File: config.mk
export PLATFORM = asap7
export DESIGN_NAME = mdr_request_arbiter
export DESIGN_NICKNAME = d
export VERILOG_FILES = /design/src/rtl/mdr_request_arbiter.sv
export SDC_FILE = /design/constraint.sdc
export NUM_CORES = 1
export LEC_CHECK = 0
export BUFFER_PORTS_ARGS = -buffer_cell BUFx2_ASAP7_75t_R
export CORE_MARGIN = 1.2
export CORE_UTILIZATION = 55
export CORNER = TC
export CTS_BUF_LIST = BUFx8_ASAP7_75t_R BUFx16f_ASAP7_75t_R
export DETAILED_ROUTE_END_ITERATION = 8
export GPL_ROUTABILITY_DRIVEN = 1
export PLACE_DENSITY = 0.91
export SLEW_MARGIN = 5
export SYNTH_ARGS = -nofsm -noshare
export SYNTH_HDL_FRONTEND = slang
export SYNTH_SLANG_ARGS = --single-unit
File: constraint.sdc
# times in ps, capacitances in fF
create_clock -name clk -period 340 [get_ports clk]
set_clock_uncertainty 10 [all_clocks]
set_input_delay 17 -clock clk [delete_from_list [all_inputs] [get_ports clk]]
set_output_delay 17 -clock clk [all_outputs]
set_load 0.5 [all_outputs]
File: src/rtl/mdr_request_arbiter.sv
// mdr_request_arbiter
//   Shares a single MDR datapath between N_REQ requesters. Requests are
//   accepted over valid/ready and arbitrated round-robin. The winner's
//   operands are then pushed through the MDR strobe sequence
//   (start, X, Y, opcode). The arbiter waits for the MDR ready or error
//   flag, bounded by a timeout, and answers with a tagged response.
//   Only one operation is in flight at a time.
//
// Ports
//   clk, rst                 clock, synchronous active-high reset
//   req_valid/req_ready      per-requester handshake (ready is one-hot or zero)
//   req_x, req_y, req_op     packed operands/opcodes, slice i for requester i
//   rsp_valid/rsp_ready      response handshake
//   rsp_id                   index of the requester being answered
//   rsp_result               MDR result (0 on timeout)
//   rsp_error, rsp_timeout   completion status
//   mdr_start, mdr_load      strobes to the MDR control unit
//   mdr_data                 operand/opcode bus to the MDR
//   mdr_result               result returned by the MDR
//   mdr_ready, mdr_error     MDR completion flags
//   busy                     high whenever the arbiter is not idle
module mdr_request_arbiter #(
  parameter int N_REQ   = 4,
  parameter int DATA_W  = 16,
  parameter int OP_W    = 2,
  parameter int TIMEOUT = 255,
  localparam int ID_W   = $clog2(N_REQ),
  localparam int CNT_W  = $clog2(TIMEOUT + 1)
) (
  input  logic                    clk,
  input  logic                    rst,
  input  logic [N_REQ-1:0]        req_valid,
  output logic [N_REQ-1:0]        req_ready,
  input  logic [N_REQ*DATA_W-1:0] req_x,
  input  logic [N_REQ*DATA_W-1:0] req_y,
  input  logic [N_REQ*OP_W-1:0]   req_op,
  output logic                    rsp_valid,
  input  logic                    rsp_ready,
  output logic [ID_W-1:0]         rsp_id,
  output logic [DATA_W-1:0]       rsp_result,
  output logic                    rsp_error,
  output logic                    rsp_timeout,
  output logic                    mdr_start,
  output logic                    mdr_load,
  output logic [DATA_W-1:0]       mdr_data,
  input  logic [DATA_W-1:0]       mdr_result,
  input  logic                    mdr_ready,
  input  logic                    mdr_error,
  output logic                    busy
);

  typedef enum logic [3:0] {
    IDLE, START, GAP0, LDX, GAP1, LDY, GAP2, LDOP, WAIT, RESP
  } state_t;

  state_t            state;
  logic [ID_W-1:0]   ptr;
  logic [ID_W-1:0]   cap_id;
  logic [DATA_W-1:0] cap_x;
  logic [DATA_W-1:0] cap_y;
  logic [OP_W-1:0]   cap_op;
  logic [CNT_W-1:0]  wait_cnt;

  logic              grant_any;
  logic [ID_W-1:0]   grant_idx;
  logic [N_REQ-1:0]  grant_onehot;

  // Round-robin search starting at ptr and wrapping around.
  always_comb begin
    int idx;
    idx          = 0;
    grant_any    = 1'b0;
    grant_idx    = '0;
    grant_onehot = '0;
    for (int k = 0; k < N_REQ; k++) begin
      idx = int'(ptr) + k;
      if (idx >= N_REQ) idx = idx - N_REQ;
      if (!grant_any && req_valid[idx]) begin
        grant_any = 1'b1;
        grant_idx = ID_W'(idx);
      end
    end
    for (int j = 0; j < N_REQ; j++) begin
      grant_onehot[j] = grant_any && (ID_W'(j) == grant_idx);
    end
  end

  // The accept is combinational so the requester sees it in the grant cycle.
  // It is masked during reset so that no grant is reported while the
  // arbiter is being cleared.
  assign req_ready = (state == IDLE && !rst) ? grant_onehot : '0;

  // The strobes and response fields are registered. Each one is set on the
  // transition into the state that owns it, so it is valid for exactly
  // that state's cycle.
  always_ff @(posedge clk) begin
    if (rst) begin
      state       <= IDLE;
      ptr         <= '0;
      cap_id      <= '0;
      cap_x       <= '0;
      cap_y       <= '0;
      cap_op      <= '0;
      wait_cnt    <= '0;
      rsp_valid   <= 1'b0;
      rsp_id      <= '0;
      rsp_result  <= '0;
      rsp_error   <= 1'b0;
      rsp_timeout <= 1'b0;
      mdr_start   <= 1'b0;
      mdr_load    <= 1'b0;
      mdr_data    <= '0;
      busy        <= 1'b0;
    end else begin
      case (state)
        IDLE: begin
          if (grant_any) begin
            cap_id    <= grant_idx;
            cap_x     <= req_x[int'(grant_idx)*DATA_W +: DATA_W];
            cap_y     <= req_y[int'(grant_idx)*DATA_W +: DATA_W];
            cap_op    <= req_op[int'(grant_idx)*OP_W +: OP_W];
            ptr       <= (int'(grant_idx) == N_REQ - 1) ? '0 : grant_idx + ID_W'(1);
            mdr_start <= 1'b1;
            busy      <= 1'b1;
            state     <= START;
          end
        end
        START: begin
          mdr_start <= 1'b0;
          state     <= GAP0;
        end
        GAP0: begin
          mdr_load <= 1'b1;
          mdr_data <= cap_x;
          state    <= LDX;
        end
        LDX: begin
          mdr_load <= 1'b0;
          mdr_data <= '0;
          state    <= GAP1;
        end
        GAP1: begin
          mdr_load <= 1'b1;
          mdr_data <= cap_y;
          state    <= LDY;
        end
        LDY: begin
          mdr_load <= 1'b0;
          mdr_data <= '0;
          state    <= GAP2;
        end
        GAP2: begin
          mdr_load <= 1'b1;
          mdr_data <= DATA_W'(cap_op);
          state    <= LDOP;
        end
        LDOP: begin
          mdr_load <= 1'b0;
          mdr_data <= '0;
          wait_cnt <= '0;
          state    <= WAIT;
        end
        WAIT: begin
          // Error takes precedence over ready. The timeout fires only if
          // neither flag shows up in the last allowed cycle.
          if (mdr_error || mdr_ready) begin
            rsp_valid   <= 1'b1;
            rsp_id      <= cap_id;
            rsp_result  <= mdr_result;
            rsp_error   <= mdr_error;
            rsp_timeout <= 1'b0;
            state       <= RESP;
          end else if (wait_cnt == CNT_W'(TIMEOUT - 1)) begin
            rsp_valid   <= 1'b1;
            rsp_id      <= cap_id;
            rsp_result  <= '0;
            rsp_error   <= 1'b0;
            rsp_timeout <= 1'b1;
            state       <= RESP;
          end else begin
            wait_cnt <= wait_cnt + CNT_W'(1);
          end
        end
        RESP: begin
          if (rsp_ready) begin
            rsp_valid   <= 1'b0;
            rsp_id      <= '0;
            rsp_result  <= '0;
            rsp_error   <= 1'b0;
            rsp_timeout <= 1'b0;
            busy        <= 1'b0;
            state       <= IDLE;
          end
        end
        default: state <= IDLE;
      endcase
    end
  end

endmodule

## Word-level counts from Yosys, hierarchy flattened

Cells that the tools add are included.

| operators by class | value |
|---|---|
| $add $sub $neg | 9 |
| magnitude comparators | 8 |
| eq/ne operators | 19 |
| shift-type cells | 3 |
| mux-type cells | 56 |
| reductions and logical operators | 29 |

Operator list:

| operator | count |
|---|---|
| $lt A32 B4 Y1 const B | 4 |
| $mux W32 | 4 |
| $shiftx A64 B7 Y16 | 2 |
| $pmux W16 S4 | 1 |
| $mux W16 | 3 |
| $pmux W4 S10 | 1 |
| $pmux W16 S2 | 1 |
| $mux W4 | 5 |
| $mux W1 | 19 |
| $eq A4 B3 Y1 const B | 4 |
| $mux W2 | 8 |
| $mux W8 | 2 |
| $pmux W8 S2 | 1 |
| $pmux W1 S2 | 6 |
| $reduce_and A3 Y1 | 4 |
| $sub A3 B3 Y4 const B | 3 |
| $reduce_bool A2 Y1 | 5 |
| $ge A3 B3 Y1 const B | 3 |
| $add A8 B1 Y8 const B | 1 |
| $bmux W1 S2 | 4 |
| $eq A4 B2 Y1 const B | 2 |
| $eq A4 B4 Y1 const B | 2 |
| $eq A8 B8 Y1 const B | 1 |
| $logic_and A1 B1 Y1 | 8 |
| other kinds (20) | 30 |

| storage, ports and cells | value |
|---|---|
| register bits | 90 |
| bits of input ports | 161 |
| output and inout port bits | 44 |
| word-level logic and storage cells | 140 |

## Logic depth before layout (Yosys ltp)

Gate-level depths: netlist of the first run.

| depth | value |
|---|---|
| depth in word-level cells | 18 |
| depth in mapped cells | 8 |
| gate-level depth less buffers | 5 |

## Least setup slack after synthesis of the first run

No wires, ideal clock.

| path | value |
|---|---|
| kind | register to register |
| start point | register wait_cnt[4] |
| end point | register rsp_result[0] |
| setup time | 5.4 ps |
| arrival time | 289.1 ps |
| required time | 324.6 ps |
| setup slack | 35.5 ps |
| cell stages (with the launch flop) | 8 |
| path buffers | 2 |
| clock period less this slack | 304.5 ps |
| cells stage by stage | DFFHQNx1 > OR3x1 > OR4x1 > BUFx2 > AO21x1 > BUFx2 > AO22x1 > AND2x2 |

| between the ends | value |
|---|---|
| cells in the longest elaborated chain, start to end | 3 |

Ends and longest elaborated chain:

| what | RTL line | source |
|---|---|---|
| start: declaration | 62 | `logic [CNT_W-1:0] wait_cnt;` |
| start signal: assignment | 181 | `wait_cnt <= wait_cnt + CNT_W'(1);` |
| $eq A8 B8 Y1 | 173 | `end else if (wait_cnt == CNT_W'(TIMEOUT - 1)) begin` |
| $ne A3 B3 Y1 (no line) | - |  |
| $reduce_and A3 Y1 (no line) | - |  |
| end signal: assignment | 169 | `rsp_result <= mdr_result;` |
| end: declaration | 40 | `output logic [DATA_W-1:0] rsp_result,` |

No other way between the ends.
A chain may end at the register's enable or synchronous reset.

## Worst setup path after layout of the first run

| path | value |
|---|---|
| start point | register ptr[1] |
| end point | output req_ready[1] |

| between the ends | value |
|---|---|
| cells in the longest elaborated chain, start to end | 18 |
| elaborated cells between the ends (all ways) | 44 |
| classes of those cells | add/sub (7); order compare (4); eq/ne (1); mux (25); reduce/logical (7) |

Ends and longest elaborated chain:

| what | RTL line | source |
|---|---|---|
| start: declaration | 57 | `logic [ID_W-1:0] ptr;` |
| start signal: assignment | 122 | `ptr <= (int'(grant_idx) == N_REQ - 1) ? '0 : grant_idx + ID_W'(1);` |
| branches (longest 16 deep; another with $sub A3 B3 Y4) | - |  |
| $logic_and A1 B1 Y1 (*) | 84 | `grant_onehot[j] = grant_any && (ID_W'(j) == grant_idx);` |
| $mux W4 (*) | 91 | `assign req_ready = (state == IDLE && !rst) ? grant_onehot : '0;` |
| end: declaration | 33 | `output logic [N_REQ-1:0] req_ready,` |

Mark *: on every way between the ends. The select of a mux whose other input is x is not followed.

==> impl_metrics.csv, run 1 <==
group,metric,value,unit
global_route,grtUsagem3,0.246,
drt,drt_pass1_iterations,4,
pwr,ir_drop,3.23,mV
worst_setup_path,worst_path_dominant_cell_family,"simple AND/OR/NAND/NOR gates",
place,port_buffers,204,
layout,drive_above_1_share,0.557,
worst_setup_path,critPathArrivalTime,307,ps
worst_setup_path,cp.required,313,ps
cts,clock_latency,55,ps
cts,cts-root-buf,"BUFx8",
logic_synthesis,syn_area,98.4,sq um
timing,tightest_slew,137,ps
timing,setup_viol_count_final,0,
global_route,grt_max_degree,44,
layout,final_nets,1142,
logic_synthesis,synth_top_area_frac,0.267,
worst_setup_path,crit_path_max_incr_delay,74,ps
logic_synthesis,syn_nets,921,
timing,slew_headroom,0.571,
logic_synthesis,yosys_warnings,1,
worst_setup_path,path_cells,"AND2x2, OAI21x1, OA21x2, AND3x1, BUFx2",
logic_synthesis,synth_seq_area_share,0.267,
logic_synthesis,synth_area_per_cell,0.129,sq um
drt,num_vias,8761,
global_route,grt_pass1_vias,7913,
drt,route.layer.m2.wl,796,um
worst_setup_path,critPathMaxFanout,18,
drt,drt_wl_total,2.59,mm
layout,final_core_util,0.694,
timing,period_needed,334,ps
logic_synthesis,yosys.area.top_type,"DFFHQNx1",
place,dp_hpwl,1.88,mm
cts,cts_buffers,9,
logic_synthesis,synthCells,760,
global_route,busiest_layer,"M2",
global_route,grt_pass1_wl,3.95,mm
worst_setup_path,crit_type,"reg2out",
cts,cts_buffer_depth,2,
worst_setup_path,cp-end-kind,"primary output",
timing,max_freq,2.99,GHz
floorplan,io_pins,205,
logic_synthesis,ys_types,28,
global_route,globalRouteTotalUtil,0.122,
timing,maxSlewViolCount,0,
timing,hold_viol,0,
drt,drc_errors,0,
floorplan,die_y,15.8,um
cts,cts.clk_slew.worst_paths,17,ps
timing,tns,0,ps
floorplan,dieArea,249,sq um
floorplan,die_w,15.8,um
logic_synthesis,ys_ff_latch,90,
cts,tritoncts,"done",
place,gp_congestion,0.580,
global_route,grtUsagem2,0.252,
outcome,status,"finished, final reports clean",
cts,cts.sinks,90,
run,max_cap_violations,0,
layout,area_delta_synth_final,21.4,%
drt,routed-wl-m4,347,um
drt,drtIter0Drc,341,
floorplan,core.rowCount,48,
drt,antenna_left,0,
pwr,leakage,102,nW
floorplan,coreArea,172,sq um
global_route,overflow,0,
drt,wl_m3,1.22,mm
cts,h-tree-depth,3,
drt,drt-vias-per-instance,8.10,
worst_setup_path,critPathBufInv,1,
hold_path,hold_path_class,"in2reg",
global_route,groute.layer.m4.usage,0.0399,
pwr,p_per_area,9370,nW/um^2
timing,period_share,0.983,
logic_synthesis,netlist_top_cells_area,"DFFHQNx1 27%, OA31x2 15%, OA211x2 11%",
worst_setup_path,start_kind,"flip-flop",
worst_setup_path,cp_slowest_cell,"DFFHQNx2",
drt,wl_per_cell,2.39,um
layout,antenna_cells,0,
floorplan,start_util,0.571,
-- cell families (layout without fill, tap and decap cells) --
logic type,after synthesis,after routing,share of synthesized area
AOI/OAI and AO/OA,343,344,0.483
xor gates and xnor gates,6,6,0.00978
buffers and inverters,166,391,0.101
DFF,90,90,0.267
and+or+nand+nor,155,155,0.140
-- layer usage --
metal | share of wire | vias to the layer above
M1 | - | 3291
M2 | 0.31 | 4486
M3 | 0.47 | 806
M4 | 0.13 | 178
M5 | 0.085 | 0
M6 | 0 | 0
M7 | 0 | -
-- worst paths after layout --
kind         slack (ps)                      from                       end  cells after the start
max reg2reg          14  wait_cnt[4]$_SDFFE_PP0P_  rsp_timeout$_SDFFE_PP0P_                      7
min reg2reg          53  mdr_data[0]$_SDFFE_PP0P_  mdr_data[0]$_SDFFE_PP0P_                      1
min                   2                  req_x[9]     cap_x[9]$_SDFFE_PP0P_                      3
max                   6       ptr[1]$_SDFFE_PP0P_              req_ready[1]                      5
-- power by group --
part	leakage, nW	internal (mW)	switching (mW)
combinational	78.3	0.229	0.238
sequential	20.1	0.395	0.0189
clock	3.36	0.126	0.112
-- cell usage after synthesis, drive strengths merged --
| cell | n |
|---|---|
| OAI21 | 5 |
| NAND2 | 11 |
| AO211 | 1 |
| AO21 | 59 |
| NOR2 | 7 |
| AO22 | 64 |
| INV | 88 |
| AOI211 | 3 |
| AND5 | 2 |
| OR4 | 6 |
| BUF | 78 |
| XNOR2 | 4 |
| OA211 | 93 |
| OR2 | 2 |
| OR3 | 12 |
| AND4 | 3 |
| AOI21 | 6 |
| OR5 | 1 |
| OAI22 | 2 |
| OA21 | 6 |
| OA31 | 68 |
| AND3 | 45 |
| AND2 | 66 |
| AO221 | 36 |
| DFFHQN | 90 |
| XOR2 | 2 |
-- cell type report --
cell class | instances | area (sq um)
Multi-Input combinational cell | 505 | 62.4
Timing Repair Buffer | 287 | 21.6
Clock buffer | 11 | 2.07
Sequential cell | 90 | 26.3
Inverter | 88 | 3.85
Tap cell | 96 | 2.80
Clock inverter | 5 | 0.408
Fill cell | 732 | 52.7
-- cells in the final DEF (no fill, tap or decap), drive strengths merged --
cell and n:
AND2 66, AND3 45, AND4 3, AND5 2, AO21 59, AO211 1, AO22 64, AO221 36
AOI21 6, AOI211 3, BUF 298, DFFHQN 90, INV 93, NAND2 11, NOR2 7, OA21 7
OA211 93, OA31 68, OAI21 5, OAI22 2, OR2 2, OR3 12, OR4 6, OR5 1
XNOR2 4, XOR2 2
-- timing repair --
item | CTS | global route
setup buffers | 0 | 0
setup endpoints to repair | 2 | 2
cloned | 1 | 0
hold endpoints to repair | 52 | 2
gates resized for setup | 1 | 2
hold buffers | 53 | 2
-- worst register-to-register path: stages (launching register included) --
cell and delay (ps):
DFFHQNx1 67, OR3x1 47, OR4x1 60, AO21x1 46, OR3x1 36, BUFx2 20, AOI21x1 11, BUFx2 21
-- state kept, by name, indices dropped and copies added (netlist names), 4 cells and up --
name and cells:
mdr_data 16, cap_y 16, wait_cnt 8, rsp_result 16, state 4, cap_x 16
-- per-stage QoR --
stage / hold WS, ps / power [mW] / instance area [sq um] / setup WS, ps / instances
after floorplan: 19.3 / 0.790 / 98.4 / 35.5 / 760
after CTS: 0.0853 / 1.11 / 119 / 6.92 / 1080
after global routing: 0.505 / 1.15 / 119 / -1.13 / 1082
after global placement: 40.5 / 0.866 / 113 / 28.2 / 1010
final: 2.07 / 1.12 / 119 / 5.63 / 1082
after detailed placement: 41.6 / 0.871 / 113 / 22.5 / 1010
No activity file was read; power rests on OpenSTA's default activity.
==> run 2: changes to the inputs <==
--- a/config.mk
+++ b/config.mk
@@ -15,2 +15,3 @@
 export PLACE_DENSITY = 0.91
+export RECOVER_POWER = 50
 export SLEW_MARGIN = 5
==> constraint.sdc (replaced) <==
# times in ps, capacitances in fF
create_clock -name clk -period 340 [get_ports clk]
set_clock_uncertainty 10 [all_clocks]
set_input_delay 85 -clock clk [delete_from_list [all_inputs] [get_ports clk]]
set_output_delay 85 -clock clk [all_outputs]
set_load 0.5 [all_outputs]
==> impl_metrics.csv, run 2 (synthesis gave the netlist of run 1 again) <==
group,metric,value,unit
worst_setup_path,reg2reg_depth,7,
cts,tritoncts,"done",
drt,drc_errors,0,
global_route,grt_pass1_vias,7683,
layout,antenna_cells,0,
pwr,p_per_area,9680,nW/um^2
timing,tns,-106,ps
outcome,violations,"negative setup slack",
timing,slew_headroom,0.621,
pwr,ir_drop,3.64,mV
timing,setup_ws,-23.1,ps
global_route,globalRouteTotalUtil,0.117,
hold_path,hold_path_class,"in2reg",
drt,antenna_left,0,
cts,cts.clk_slew.worst_paths,17,ps
place,place_area,114,sq um
worst_setup_path,r2r-end,"rsp_result[4]$_SDFFE_PP0P_",
timing,tightest_slew,121,ps
timing,period_share,1.07,
timing,hold_viol,0,
floorplan,io_pins,205,
cts,cts-root-buf,"BUFx8",
timing,max_freq,2.75,GHz
timing,rsz0062_at_grt,"yes",
global_route,overflow,0,
layout,fin_area,117,sq um
worst_setup_path,cp.required,245,ps
floorplan,die_w,15.8,um
cts,cts_buffer_depth,2,
drt,route.layer.m2.wl,796,um
timing,maxSlewViolCount,0,
cts,cts_buffers,9,
global_route,grt_pass1_wl,3.79,mm
worst_setup_path,crit_type,"reg2out",
floorplan,dieArea,249,sq um
run,max_cap_violations,0,
worst_setup_path,cp-end-kind,"primary output",
layout,drive_above_1_share,0.543,
drt,wl_per_cell,2.36,um
worst_setup_path,critPathMaxFanout,3,
timing,setup_viol_count_final,20,
timing,period_needed,363,ps
hold_path,worstHoldPathCells,3,
layout,final_nets,1106,
drt,drt-vias-per-instance,8.09,
drt,routed-wl-m4,313,um
hold_path,hold_start,"mdr_ready",
worst_setup_path,critPathArrivalTime,268,ps
drt,num_vias,8467,
pwr,leakage,101,nW
layout,layout_common_cells,"206 x BUFx2, 93 x OA211x2, 89 x DFFHQNx1",
worst_setup_path,timing.rr.start,"state[2]$_SDFFE_PP0P_",
hold_path,hold_end,"rsp_timeout$_SDFFE_PP0P_",
cts,h-tree-depth,3,
floorplan,start_util,0.571,
floorplan,coreArea,172,sq um
place,gp_congestion,0.565,
outcome,status,"finished with violations",
cts,cts_hold_buffers,0,
drt,drtIter0Drc,345,
cts,clock_latency,55,ps
worst_setup_path,r2r_setup_slack,-4,ps
floorplan,core.rowCount,48,
floorplan,die_y,15.8,um
place,dp_hpwl,1.89,mm
place,port_buffers,204,
layout,area_delta_synth_final,19.3,%
drt,drt_wl_total,2.47,mm
layout,layout_commonest_cell,"BUFx2",
drt,drt_pass1_iterations,4,
cts,cts.sinks,90,
drt,wl_m3,1.17,mm
global_route,grt_max_degree,44,
layout,nFillCells,831,
worst_setup_path,start_kind,"flip-flop",
## run 2: changes by cell type in the layout (fill, tap and decap cells not counted), moves of 2 or more
cell    previous run  this run
BUFx2            259       206
BUFx6f             4         7
BUFx3             23        39
BUFx8             10        12
INVx5              2         0
INVx2              1         3
INVx1             88        86
## run 2: metal layers
metal | track usage | up-vias | share of wire
M7 | 0 | - | 0
M6 | 0 | 0 | 0
M5 | 0.0501 | 0 | 0.074
M4 | 0.0355 | 156 | 0.13
M3 | 0.235 | 691 | 0.48
M2 | 0.248 | 4403 | 0.32
M1 | - | 3217 | -
## run 2: layout make-up
cell class                      instances  area [sq um]  share of cell area
Tap cell                               96          2.80              0.0238
Sequential cell                        90          26.3               0.224
Multi-Input combinational cell        504          62.4               0.531
Inverter                               88          3.88              0.0330
Clock inverter                          3         0.204             0.00174
Clock buffer                           13          2.42              0.0206
Timing Repair Buffer                  252          19.4               0.166
## run 2: how the worst max path moves through the flow
stage | start | to | slack (ps) | cells past startpoint
2_1_floorplan | req_valid[3] | req_ready[2] | -23 | 7
3_3_place_gp | req_valid[0] | req_ready[2] | -8 | 6
3_5_place_dp | req_valid[0] | req_ready[2] | -8 | 6
4_1_cts | ptr[1]$_SDFFE_PP0P_ | req_ready[1] | -22 | 6
5_1_grt | ptr[1]$_SDFFE_PP0P_ | req_ready[0] | -31 | 6
6_report | state[1]$_SDFFE_PP0P_ | req_ready[1] | -23 | 6
## run 2: what timing repair did
item	CTS	global route
pin swaps	4	0
endpoints found under the hold margin	0	0
setup buffers	3	2
resized for setup	9	1
endpoints found under the setup margin	4	4
## run 2: power breakdown
part           internal, mW  leakage (nW)  switching, mW  total, mW
sequential            0.396          20.1         0.0189      0.414
combinational         0.236          77.1          0.236      0.472
clock                 0.142          3.58          0.108      0.250
total                 0.773           101          0.363       1.14
## run 2: critical path, cell delays in order, from the launching register on
cell and delay [ps]:
DFFHQNx1 56, AND4x2 45, AND3x2 33, BUFx3 20, AND2x4 19, AND3x1 24, BUFx3 18
## run 2: metrics by stage
stage	cells	utilization	power [mW]	hold WS, ps	setup slack, ps
4_1_cts	1044	0.681	1.13	50.7	-21.9
3_5_place_dp	1025	0.663	0.885	51.1	-8.31
3_3_place_gp	1025	0.663	0.880	51.8	-8.43
5_1_grt	1046	0.682	1.17	50.3	-30.7
2_1_floorplan	760	-	0.793	46.4	-22.7
6_report	1046	0.682	1.14	51.3	-23.1
==> run 3: changes to the inputs <==
- CELL_PAD_IN_SITES_DETAIL_PLACEMENT: default -> 1
- CELL_PAD_IN_SITES_GLOBAL_PLACEMENT: default -> 1
- CORE_UTILIZATION: 55 -> 42
- PLACE_DENSITY: 0.91 -> 0.9
==> impl_metrics.csv, run 3 (synthesis gave the netlist of run 1 again) <==
group,metric,value,unit
layout,antenna_cells,0,
drt,drt_wl_total,2.84,mm
floorplan,coreArea,230,sq um
global_route,globalRouteTotalUtil,0.105,
worst_setup_path,start_kind,"flip-flop",
cts,tritoncts,"done",
place,port_buffers,204,
run,max_cap_violations,0,
timing,tightest_slew,116,ps
place,dp_hpwl,2.16,mm
worst_setup_path,timing.rr.start,"ptr[1]$_SDFFE_PP0P_",
worst_setup_path,critPathArrivalTime,276,ps
worst_setup_path,critPathMaxFanout,4,
drt,routed-wl-m4,301,um
layout,drive_above_1_share,0.546,
floorplan,io_pins,205,
timing,max_freq,2.69,GHz
timing,period_share,1.09,
hold_path,hold_start,"mdr_ready",
drt,drt-vias-per-instance,8.12,
timing,slew_headroom,0.639,
layout,final_nets,1111,
global_route,overflow,0,
pwr,finalPower,1.15,mW
layout,area_delta_synth_final,20.2,%
drt,drtIter0Drc,330,
pwr,p_per_area,9690,nW/um^2
cts,cts_buffers,9,
drt,drc_errors,0,
floorplan,core.rowCount,56,
drt,num_vias,8661,
drt,wl_per_cell,2.66,um
floorplan,dieArea,313,sq um
floorplan,die_y,17.7,um
cts,cts-root-buf,"BUFx8",
floorplan,start_util,0.427,
worst_setup_path,r2r_setup_slack,14,ps
drt,antenna_left,0,
timing,tns,-111,ps
worst_setup_path,startpoint,"ptr[1]$_SDFFE_PP0P_",
timing,hold_viol,0,
cts,cts.sinks,90,
drt,route.layer.m2.wl,992,um
cts,h-tree-depth,3,
global_route,grt_pass1_wl,4.30,mm
outcome,violations,"negative setup slack",
cts,cts_buffer_depth,2,
timing,setup_viol_count_final,4,
drt,wl_m3,1.36,mm
pwr,ir_drop,3.88,mV
pwr,leakage,101,nW
timing,period_needed,371,ps
global_route,grt_pass1_vias,8129,
worst_setup_path,crit_type,"reg2out",
layout,layout_commonest_cell,"BUFx2",
timing,maxSlewViolCount,0,
place,gp_congestion,0.576,
outcome,status,"finished with violations",
floorplan,die_w,17.7,um
worst_setup_path,cp.required,245,ps
worst_setup_path,cp-endpoint,"req_ready[0]",
layout,nFillCells,1567,
timing,setup_ws,-31.1,ps
worst_setup_path,reg2reg_depth,7,
global_route,grt_max_degree,44,
worst_setup_path,r2r-end,"cap_x[3]$_SDFFE_PP0P_",
drt,drt_pass1_iterations,5,
cts,cts.clk_slew.worst_paths,19,ps
cts,clock_latency,56,ps
hold_path,hold_path_class,"in2reg",
timing,rsz0062_at_grt,"yes",
layout,layout_common_cells,"206 x BUFx2, 93 x OA211x2, 88 x DFFHQNx1",
worst_setup_path,cp-end-kind,"primary output",
-- run 3: report_power, final --
part / switching (mW) / internal [mW]
logic: 0.247 / 0.240
clock network: 0.124 / 0.120
registers: 0.0197 / 0.395
-- run 3: how the worst min path moves through the flow --
stage | end | slack [ps] | cells past startpoint
final | rsp_timeout$_SDFFE_PP0P_ | 49 | 3
after global routing | rsp_timeout$_SDFFE_PP0P_ | 48 | 3
after CTS | rsp_timeout$_SDFFE_PP0P_ | 48 | 3
after detailed placement | mdr_data[0]$_SDFFE_PP0P_ | 52 | 1
after global placement | mdr_data[0]$_SDFFE_PP0P_ | 53 | 1
after floorplan | mdr_data[0]$_SDFFE_PP0P_ | 46 | 1
-- run 3: per-stage QoR --
step	cells	utilization	cell area, sq um	setup WS, ps	hold WS, ps
after floorplan	760	-	98.8	-22.7	46.4
after global placement	1044	0.500	115	-10.1	52.7
after detailed placement	1044	0.500	115	-12.2	51.8
after CTS	1065	0.513	118	-27.9	47.5
after global routing	1067	0.514	118	-38.0	47.6
final	1067	0.514	118	-31.1	49.3
-- run 3: final cells by class --
| class | count | area (sq um) | share of cell area |
|---|---|---|---|
| multi-input combinational | 504 | 62.3 | 0.527 |
| sequential | 90 | 26.3 | 0.222 |
| timing repair buffer | 257 | 20.1 | 0.170 |
| clock inverter | 6 | 0.569 | 0.00481 |
| tap | 112 | 3.27 | 0.0276 |
| inverter | 88 | 3.88 | 0.0328 |
| clock buffer | 10 | 1.90 | 0.0160 |
-- run 3: timing repair --
action / in CTS / in global routing
hold buffers: 0 / 0
setup buffers: 5 / 2
resized for setup: 9 / 0
pin swaps: 3 / 4
setup endpoints to repair: 4 / 4
-- run 3: layer usage --
layer / GRT usage / part of all wire
M2: 0.224 / 0.35
M3: 0.210 / 0.48
M4: 0.0312 / 0.11
M5: 0.0471 / 0.067
M6: 0 / 0
M7: 0 / 0
-- run 3: worst max-delay path, stage by stage, from the launching register on --
cell and delay (ps):
DFFHQNx2 72, INVx1 25, AND3x1 34, AO221x1 37
AND3x1 33, BUFx3 18
